### src/rtl/vector_checker_pkg.sv
// Shared types and helpers for the exhaustive-vector response checker.
package vector_checker_pkg;

    // Run phases of the checker.
    typedef enum logic [1:0] {
        IDLE = 2'd0,
        RUN  = 2'd1,
        DONE = 2'd2
    } state_t;

    // CCITT-style MISR feedback polynomial used unless overridden.
    localparam logic [15:0] DEFAULT_SIG_POLY = 16'h1021;

    // Upper bounds for the golden-table lookup helper.
    localparam int MAX_TBL_W = 1024;
    localparam int MAX_OUT_W = 16;

    // Returns entry idx of a packed golden table whose entries are out_w bits wide,
    // zero-extended to MAX_OUT_W bits.
    function automatic logic [MAX_OUT_W-1:0] expect_entry(
        input logic [MAX_TBL_W-1:0] tbl,
        input int unsigned          idx,
        input int unsigned          out_w
    );
        logic [MAX_TBL_W-1:0] shifted;
        logic [MAX_OUT_W-1:0] mask;
        shifted = tbl >> (idx * out_w);
        mask    = MAX_OUT_W'((33'd1 << out_w) - 33'd1);
        return shifted[MAX_OUT_W-1:0] & mask;
    endfunction

endpackage

### src/rtl/response_misr.sv
// Multiple-input signature register compacting one response word per enabled cycle.
module response_misr
    import vector_checker_pkg::*;
#(
    parameter int               SIG_W    = 16,
    parameter logic [SIG_W-1:0] SIG_POLY = SIG_W'(DEFAULT_SIG_POLY),
    parameter int               OUT_W    = 2
) (
    input  logic             clk,
    input  logic             rst,
    input  logic             clr,
    input  logic             en,
    input  logic [OUT_W-1:0] din,
    output logic [SIG_W-1:0] sig
);

    logic [SIG_W-1:0] sig_reg;
    logic [SIG_W-1:0] sig_next;

    // Shift left, fold the outgoing MSB back through the taps, inject the response.
    always_comb begin
        sig_next = {sig_reg[SIG_W-2:0], 1'b0}
                 ^ (sig_reg[SIG_W-1] ? SIG_POLY : '0)
                 ^ SIG_W'(din);
    end

    // Signature register; clear wins over a simultaneous update.
    always_ff @(posedge clk or posedge rst) begin
        if (rst) begin
            sig_reg <= '0;
        end else if (clr) begin
            sig_reg <= '0;
        end else if (en) begin
            sig_reg <= sig_next;
        end
    end

    assign sig = sig_reg;

endmodule

### config.mk
export PLATFORM = ihp-sg13g2
export DESIGN_NAME = response_misr
export DESIGN_NICKNAME = d
export VERILOG_FILES = /design/src/rtl/vector_checker_pkg.sv /design/src/rtl/response_misr.sv
export SDC_FILE = /design/constraint.sdc
export NUM_CORES = 1
export LEC_CHECK = 0
export BUFFER_PORTS_ARGS = -buffer_cell sg13g2_buf_2
export CAP_MARGIN = 40
export CORE_AREA = 30 30 93 96
export CTS_BUF_LIST = sg13g2_buf_16
export CTS_CLUSTER_SIZE = 8
export DETAILED_ROUTE_END_ITERATION = 7
export DIE_AREA = 0 0 123 126
export HOLD_SLACK_MARGIN = 0.03
export PLACE_DENSITY = 0.68
export SLEW_MARGIN = 20
export SYNTH_ARGS = -nofsm -noshare
export SYNTH_HDL_FRONTEND = slang
export SYNTH_SLANG_ARGS = --single-unit
### constraint.sdc
create_clock -name clk -period 0.8 [get_ports clk]
set_input_delay 0 -clock clk [delete_from_list [all_inputs] [get_ports clk]]
set_output_delay 0 -clock clk [all_outputs]
set_load 0.01 [all_outputs]
# [Word-level counts from Yosys, hierarchy flattened]
# Index checks and enable logic that the tools add are counted.
# Widths: inputs -> output; s select.
[word_totals] ff_bits=16 input_bits=6 out_inout_bits=16 wordCells=7
[op_classes] n_mux=3 bitwise=2 reduce_logical=1
[op_table] operator="$mux 16" n=2
[op_table] operator="$xor 16x13->16" n=1
[op_table] operator="$xor 16x2->16" n=1
[op_table] operator="$mux 13" n=1
[op_table] operator="$reduce_bool 2->1" n=1

# [Logic depth before layout (Yosys ltp)]
# Gate-level depths: netlist (run 1).
[logic_depth] word_depth=5 mapped_depth=3 ltp_nobuf=3

# [Least setup slack after synthesis (run 1)]
# OpenSTA, ideal clock, no wires.
[synth_timing] kind="flip-flop to flip-flop" start="reg sig_reg[15] (netlist: sig[15])" end="reg sig_reg[12] (netlist: sig[12])" setup_ns=0.123 t_arrival_ns=0.412 setup_slack_ns=0.265 path_stages_with_launch=3 n_path_buf=0 path_cell_list="dfrbpq_1 -> xnor2_1 -> a21oi_1"
[synth_between] elab_chain_cells=5
[synth_lines] element="start: declaration" line_no="response_misr.sv:17" rtl="logic [SIG_W-1:0] sig_reg;"
[synth_lines] element="start signal: assignment" line_no="response_misr.sv:34" rtl="sig_reg <= sig_next;"
[synth_lines] element="$mux 13" line_no="response_misr.sv:23" rtl="^ (sig_reg[SIG_W-1] ? SIG_POLY : '0)"
[synth_lines] element="$xor 16x13->16" line_no="response_misr.sv:23"
[synth_lines] element="$xor 16x2->16" line_no="response_misr.sv:24" rtl="^ SIG_W'(din);"
[synth_lines] element="$mux 16" line_no="response_misr.sv:33" rtl="end else if (en) begin"
[synth_lines] element="$mux 16" line_no="response_misr.sv:31" rtl="end else if (clr) begin"
# Every way passes these cells. The select of a mux whose other input is x is not followed.
# A chain may end at the register's enable or synchronous reset.

# [Worst setup path in the final report (run 1)]
# Ends and elaborated chain as after synthesis.

==> metrics.yaml, run 1 <==
outcome:
  outcome: "complete, no violations"
detailed_routing:
  first_iter_violations: 7
  route.vias.total: 558
  final_antenna_net_count: 0
  drtPass1Iterations: 3
  detail_route.vias_per_cell: 5.525
  route.detailed.wl_per_inst_um: 26.98
  drt-total-wl_mm: 2.725
  detail_route.drc_violations: 0
critical_path:
  critPathLaunchType: "flip-flop"
  worst_setup_path_end_kind: "flip-flop"
  worst-r2r-cell-count: 2
  timing.setup.critical_path_class: "reg -> reg"
  worst_r2r_endpoint: "sig[12]$_DFFE_PP0P_"
  max_fanout_on_critical_path: 5
  worstReg2RegStart: "sig[15]$_DFFE_PP0P_"
  worst_path_arrival_time_ns: 0.58
  reg_to_reg_slack_setup_ns: 0.23
  critical_path_required_ns: 0.81
die:
  fp.dieW_um: 123
  core_area_um2: 4010
  fp-row-count: 17
  die_footprint_um2: 15500
  design.portCount: 22
  tapCellCount: 0
  floorplan.die.height_um: 126
  initial_utilization: 0.3403
global_routing:
  first_global_vias: 623
  grt_max_degree: 9
  first_pass_grt_wire_length_mm: 4.320
  overall_overflow_remaining_after_global_route: 0
  antenna_violations_before_repair: 0
  overall_track_demand_over_capacity_in_global_routing: 0.02648
finish:
  multi_input_area_um2: 489.9
  nNetsFinal: 109
  num-fill-cells: 249
  largest_reg_flops: 16
  postLayoutCellArea_um2: 1767
  post_route_cells_drive_above_1_share: 0.3564
  regArea_um2: 783.8
  diodes: 0
  syn2layout_area_growth_pct: 29.52
sta:
  unrepaired_setup_endpoints_after_global_routing: "no"
  final_hold_viol_count: 0
  max_freq_ghz: 1.742
  period_share: 0.7177
  timing.final.ws_setup_ns: 0.2259
  worst_slew_pin_slew_ns: 0.2279
  max-slew-margin-rel: 0.9091
  finalHoldWorstSlack_ns: 0.06687
  max_transition_viols_final: 0
  final-setup-viol-count: 0
  layout_min_cycle_time_ns: 0.5741
  drv_fanout: 0
  accumulated_negative_setup_slack_ns: 0
  clock-skew-final_ns: 0.0007205
power_and_ir_drop:
  power.density_cell_area_nw_per_um2: 1354
  static-leakage-power_nw: 150.3
  p_int_w: 0.002059
  combPwrFrac: 0.041
  vdd_ir_drop_max_v: 0.003670
  power_switching_w: 0.0003338
  power.switching_fraction: 0.1395
  power.share.clock: 0.491
  power_frac_seq: 0.468
logic_synthesis:
  synthesis.instances: 70
  synth.net_count: 76
  synth-warning-count: 1
  synth_cell_types: 10
  yosys_register_bits: 16
  syn_avg_cell_area_um2: 19.49
  mappedNetlistArea_um2: 1364
  synth-seq-area-share: 0.5745
hold_path:
  holdCritStartpoint: "clr"
  worstHoldPathCells: 2
  hold_path_end: "sig[10]$_DFFE_PP0P_"
  worst_hold_path_type: "in -> reg"
cts:
  number_of_buffers_added_for_setup_after_cts: 0
  clk_transition_reported_paths_ns: 0.02
  cts_root_buffer: "sg13g2_buf_16"
  cts_inserted_buffers: 5
  cts-htree-levels: 2
  ctsHoldBuffers: 0
  buffer_levels_on_the_longest_clock_path: 2
  ctsResizeCount: 0
  cts.sink_count: 16
  tritoncts: "done"
  clk-insertion-delay-late_ns: 0.13
placed_design:
  buffer_ports.inserted: 21
  placed_cell_area_um2: 1540
  dp_hpwl_mm: 2.174
  pre_cts_slack_ns: 0.2437
  routabilityCongestion: 0.4895
job:
  cap_viol_max_count: 0
## how the worst max path moves through the flow
| stage | startpoint | to | slack, ns | depth (start not counted) |
|---|---|---|---|---|
| 2_1_floorplan | sig[15]$_DFFE_PP0P_ | sig[12]$_DFFE_PP0P_ | 0.27 | 2 |
| 3_3_place_gp | en | sig[8]$_DFFE_PP0P_ | 0.27 | 4 |
| 3_5_place_dp | sig[15]$_DFFE_PP0P_ | sig[0]$_DFFE_PP0P_ | 0.24 | 2 |
| 4_1_cts | sig[15]$_DFFE_PP0P_ | sig[12]$_DFFE_PP0P_ | 0.23 | 2 |
| 5_1_grt | sig[15]$_DFFE_PP0P_ | sig[12]$_DFFE_PP0P_ | 0.18 | 2 |
| 6_report | sig[15]$_DFFE_PP0P_ | sig[12]$_DFFE_PP0P_ | 0.23 | 2 |
## power groups by stage
stage / logic, W / registers (W) / clock network (W)
2_1_floorplan: 0.0000632 / 0.00113 / 0
3_3_place_gp: 0.0000966 / 0.00113 / 0
3_5_place_dp: 0.0000991 / 0.00113 / 0
4_1_cts: 0.000100 / 0.00112 / 0.00119
5_1_grt: 0.000110 / 0.00112 / 0.00121
6_report: 0.0000983 / 0.00112 / 0.00117
## metrics by stage
step,total power [W],cells,utilization
after global placement,0.001222,96,0.3842
after floorplan,0.001192,70,-
after CTS,0.002410,101,0.4407
final,0.002392,101,0.4407
after detailed placement,0.001226,96,0.3842
after global routing,0.002439,101,0.4407
## metal layers
metal,wire length [um],global-route usage,share of wire,vias up
Metal5,0,0,0,-
Metal4,5,0,0.0018,0
Metal3,1147,0.04142,0.42,2
Metal2,1572,0.06782,0.58,251
Metal1,-,-,-,305
## cells in the final DEF (no fill, tap or decap), drive strengths merged
cell    instances
a21oi          16
buf            35
dfrbpq         16
inv             2
nand2          12
nand2b         12
o21ai           4
xnor2           4
## logic make-up (layout without fill, tap and decap cells)
| group | Yosys count | in the layout | share of synthesized area |
|---|---|---|---|
| and+or+nand+nor | 24 | 24 | 0.1436 |
| AOI/OAI and AO/OA | 20 | 20 | 0.1729 |
| DFF | 16 | 16 | 0.5745 |
| buffers and inverters | 6 | 37 | 0.06649 |
| xor gates and xnor gates | 4 | 4 | 0.04255 |
## critical path, stage by stage, from the launching register on
cell and delay, ns:
sg13g2_dfrbpq_1 0.24, sg13g2_xnor2_1 0.13, sg13g2_a21oi_1 0.08
## final cells by class
| class | count | share of cell area |
|---|---|---|
| inverters | 2 | 0.006160 |
| repair buffers | 30 | 0.1448 |
| clock buffers | 5 | 0.1283 |
| multi-input cells | 48 | 0.2772 |
| flip-flops and latches | 16 | 0.4435 |
## Yosys cell counts
| master | n | area (um2) |
|---|---|---|
| sg13g2_a21oi_1 | 6 | 54.43 |
| sg13g2_a21oi_2 | 10 | 145.2 |
| sg13g2_buf_2 | 1 | 9.072 |
| sg13g2_buf_8 | 3 | 70.76 |
| sg13g2_dfrbpq_1 | 16 | 783.8 |
| sg13g2_inv_1 | 2 | 10.89 |
| sg13g2_nand2_1 | 12 | 87.09 |
| sg13g2_nand2b_1 | 12 | 108.9 |
| sg13g2_o21ai_1 | 4 | 36.29 |
| sg13g2_xnor2_1 | 4 | 58.06 |
(Power assumes the default switching activity.)
==> run 2, diff against run 1 <==
--- a/config.mk
+++ b/config.mk
@@ -5,6 +5,7 @@
 export SDC_FILE = /design/constraint.sdc
 export NUM_CORES = 1
 export LEC_CHECK = 0
+export ABC_AREA = 1
 export BUFFER_PORTS_ARGS = -buffer_cell sg13g2_buf_2
 export CAP_MARGIN = 40
 export CORE_AREA = 30 30 93 96
@@ -13,7 +14,7 @@
 export DETAILED_ROUTE_END_ITERATION = 7
 export DIE_AREA = 0 0 123 126
 export HOLD_SLACK_MARGIN = 0.03
-export PLACE_DENSITY = 0.68
+export PLACE_DENSITY = 0.64
 export SLEW_MARGIN = 20
 export SYNTH_ARGS = -nofsm -noshare
 export SYNTH_HDL_FRONTEND = slang
==> run 2 against run 1 <==
Net effect:
- wire length down 8.0%
- sequential share of layout area up 1.8 points
- sequential cell count unchanged
- global-route usage down 0.19 points
- first-iteration DRC count rose to 4.0 times the previous value
- core utilization down 1.7 points
- sequential power about the same
- register-to-register slack worse by 0.02 ns
- clock power about the same
- critical path type unchanged
- highest routed layer unchanged
==> metrics.yaml, run 2 <==
outcome:
  outcome: "complete, no violations"
critical_path:
  worst_path_arrival_time_ns: 0.60
  timing.setup.critical_path_class: "reg -> reg"
  max_fanout_on_critical_path: 5
  critPathLaunchType: "flip-flop"
  slowest_stage: "sg13g2_dfrbpq_1"
  worst_path_most_repeated_cell: "sg13g2_nand2_1"
  cp_cell_sequence: "xor2_1 > nand2_1 > nand2_1"
  critical_path_required_ns: 0.81
  path_delay_family: "flip-flops"
  timing.critical_path.buf_inv: 0
  worst_path_largest_cell_delay_ns: 0.24
  worst_setup_path_end_kind: "flip-flop"
  number_of_logic_stages_on_the_critical_path_including_buffering: 3
  worst-r2r-cell-count: 3
logic_synthesis:
  synth_top_area_share: 0.6171
  synthTopCellsByArea: "sg13g2_dfrbpq_1 62%, sg13g2_nand2_1 10%, sg13g2_o21ai_1 8.6%"
  synth_most_common_cell: "sg13g2_nand2_1"
  synth_top_cells_by_count: "18 x sg13g2_nand2_1, 16 x sg13g2_dfrbpq_1, 14 x sg13g2_inv_1"
  synthesis.instances: 74
  cell_accounting_for_the_most_synthesized_area: "sg13g2_dfrbpq_1"
  syn_avg_cell_area_um2: 17.16
  synth.net_count: 80
  yosys_register_bits: 16
  mappedNetlistArea_um2: 1270
  synth-main-ff-cell: "sg13g2_dfrbpq_1"
  synth_cell_types: 10
  synth-seq-area-share: 0.6171
  synth-warning-count: 1
cts:
  buffer_levels_on_the_longest_clock_path: 2
  cts-htree-levels: 2
  number_of_buffers_added_for_setup_after_cts: 0
  cts.sink_count: 16
  cts_inserted_buffers: 5
  ctsHoldBuffers: 0
  clk_transition_reported_paths_ns: 0.02
  tritoncts: "done"
  cts_root_buffer: "sg13g2_buf_16"
  ctsResizeCount: 0
  clk-insertion-delay-late_ns: 0.13
global_routing:
  overall_track_demand_over_capacity_in_global_routing: 0.02461
  first_global_vias: 569
  overall_overflow_remaining_after_global_route: 0
  antenna_violations_before_repair: 0
  grt_max_degree: 9
  first_pass_grt_wire_length_mm: 3.852
placed_design:
  buffer_ports.inserted: 21
  routabilityCongestion: 0.5165
  placed_cells_incl_taps: 99
  pre_cts_slack_ns: 0.1214
  dp_hpwl_mm: 2.045
  placed_cell_area_um2: 1473
finish:
  postLayoutCellArea_um2: 1700
  nNetsFinal: 112
  most-common-layout-cells: "21 x sg13g2_buf_2, 18 x sg13g2_nand2_1, 16 x sg13g2_dfrbpq_1"
  post_route_cells_drive_above_1_share: 0.2788
  final_common_cell: "sg13g2_buf_2"
  largest_reg_flops: 16
  syn2layout_area_growth_pct: 33.86
  final_cells: 104
  num-fill-cells: 250
  multi_input_area_um2: 375.6
  regArea_um2: 783.8
  diodes: 0
die:
  fp.dieW_um: 123
  fp-row-count: 17
  core_area_um2: 4010
  initial_utilization: 0.3167
  design.portCount: 22
  floorplan.die.height_um: 126
  tapCellCount: 0
  die_footprint_um2: 15500
sta:
  timing.final.ws_setup_ns: 0.2079
  max_transition_viols_final: 0
  worst_slew_pin_slew_ns: 0.2162
  period_share: 0.7401
  clock-skew-final_ns: 0.001268
  unrepaired_setup_endpoints_after_global_routing: "no"
  drv_fanout: 0
  final-setup-viol-count: 0
  max-slew-margin-rel: 0.9138
  max_freq_ghz: 1.689
  finalHoldWorstSlack_ns: 0.08565
  layout_min_cycle_time_ns: 0.5921
  final_hold_viol_count: 0
  accumulated_negative_setup_slack_ns: 0
job:
  cap_viol_max_count: 0
power_and_ir_drop:
  power.density_cell_area_nw_per_um2: 1381
  vdd_ir_drop_max_v: 0.005561
  static-leakage-power_nw: 154.8
hold_path:
  worst_hold_path_type: "in -> reg"
  worstHoldPathCells: 4
detailed_routing:
  drtPass1Iterations: 4
  detail_route.vias_per_cell: 5.212
  final_antenna_net_count: 0
  detail_route.drc_violations: 0
  route.detailed.wl_per_inst_um: 24.10
  first_iter_violations: 28
  drt-total-wl_mm: 2.506
  route.vias.total: 542
## run 2: tightest hold or removal path: stages
cell and delay [ns]:
sg13g2_buf_2 0.05, sg13g2_xor2_1 0.05, sg13g2_nand2_1 0.03, sg13g2_nand2_1 0.04
## run 2: layout make-up
| class | instances | share of cell area |
|---|---|---|
| timing repair buffer | 26 | 0.1334 |
| sequential | 16 | 0.4610 |
| multi-input combinational | 42 | 0.2209 |
| clock buffer | 5 | 0.1334 |
| inverter | 15 | 0.05123 |
## run 2: path summary, 6_finish.rpt
path	from	to	slack, ns
min in group asynchronous	rst	sig[0]$_DFFE_PP0P_	0.12
worst max-delay path	sig[15]$_DFFE_PP0P_	sig[12]$_DFFE_PP0P_	0.21
worst min-delay path	din[1]	sig[1]$_DFFE_PP0P_	0.09
max in group asynchronous	rst	sig[7]$_DFFE_PP0P_	0.40
worst min register to register	sig[7]$_DFFE_PP0P_	sig[8]$_DFFE_PP0P_	0.30
worst max register to register	sig[15]$_DFFE_PP0P_	sig[12]$_DFFE_PP0P_	0.21
## run 2: cells by family after synthesis
group           count (synthesis)  synth area share
compound gates                 12           0.08571
xor+xnor                        4           0.04571
buf+inv                        16           0.08714
flops                          16            0.6171
simple gates                   26            0.1643
## run 2: stage by stage
stage          power, W    util
2_1_floorplan  0.001145       -
3_3_place_gp   0.001173  0.3674
3_5_place_dp   0.001175  0.3674
4_1_cts        0.002362  0.4240
5_1_grt        0.002409  0.4240
6_report       0.002348  0.4240
## run 2: power by group
part,switching (W),internal [W]
registers,0.00000502,0.00110
logic,0.0000401,0.0000237
clock network,0.000275,0.000907
## run 2: layer usage
metal   vias up  wire length, um  global-route usage
Metal5        -                0                   0
Metal4        0               91                   0
Metal3       10             1296             0.04457
Metal2      231             1118             0.05497
Metal1      301                -                   -
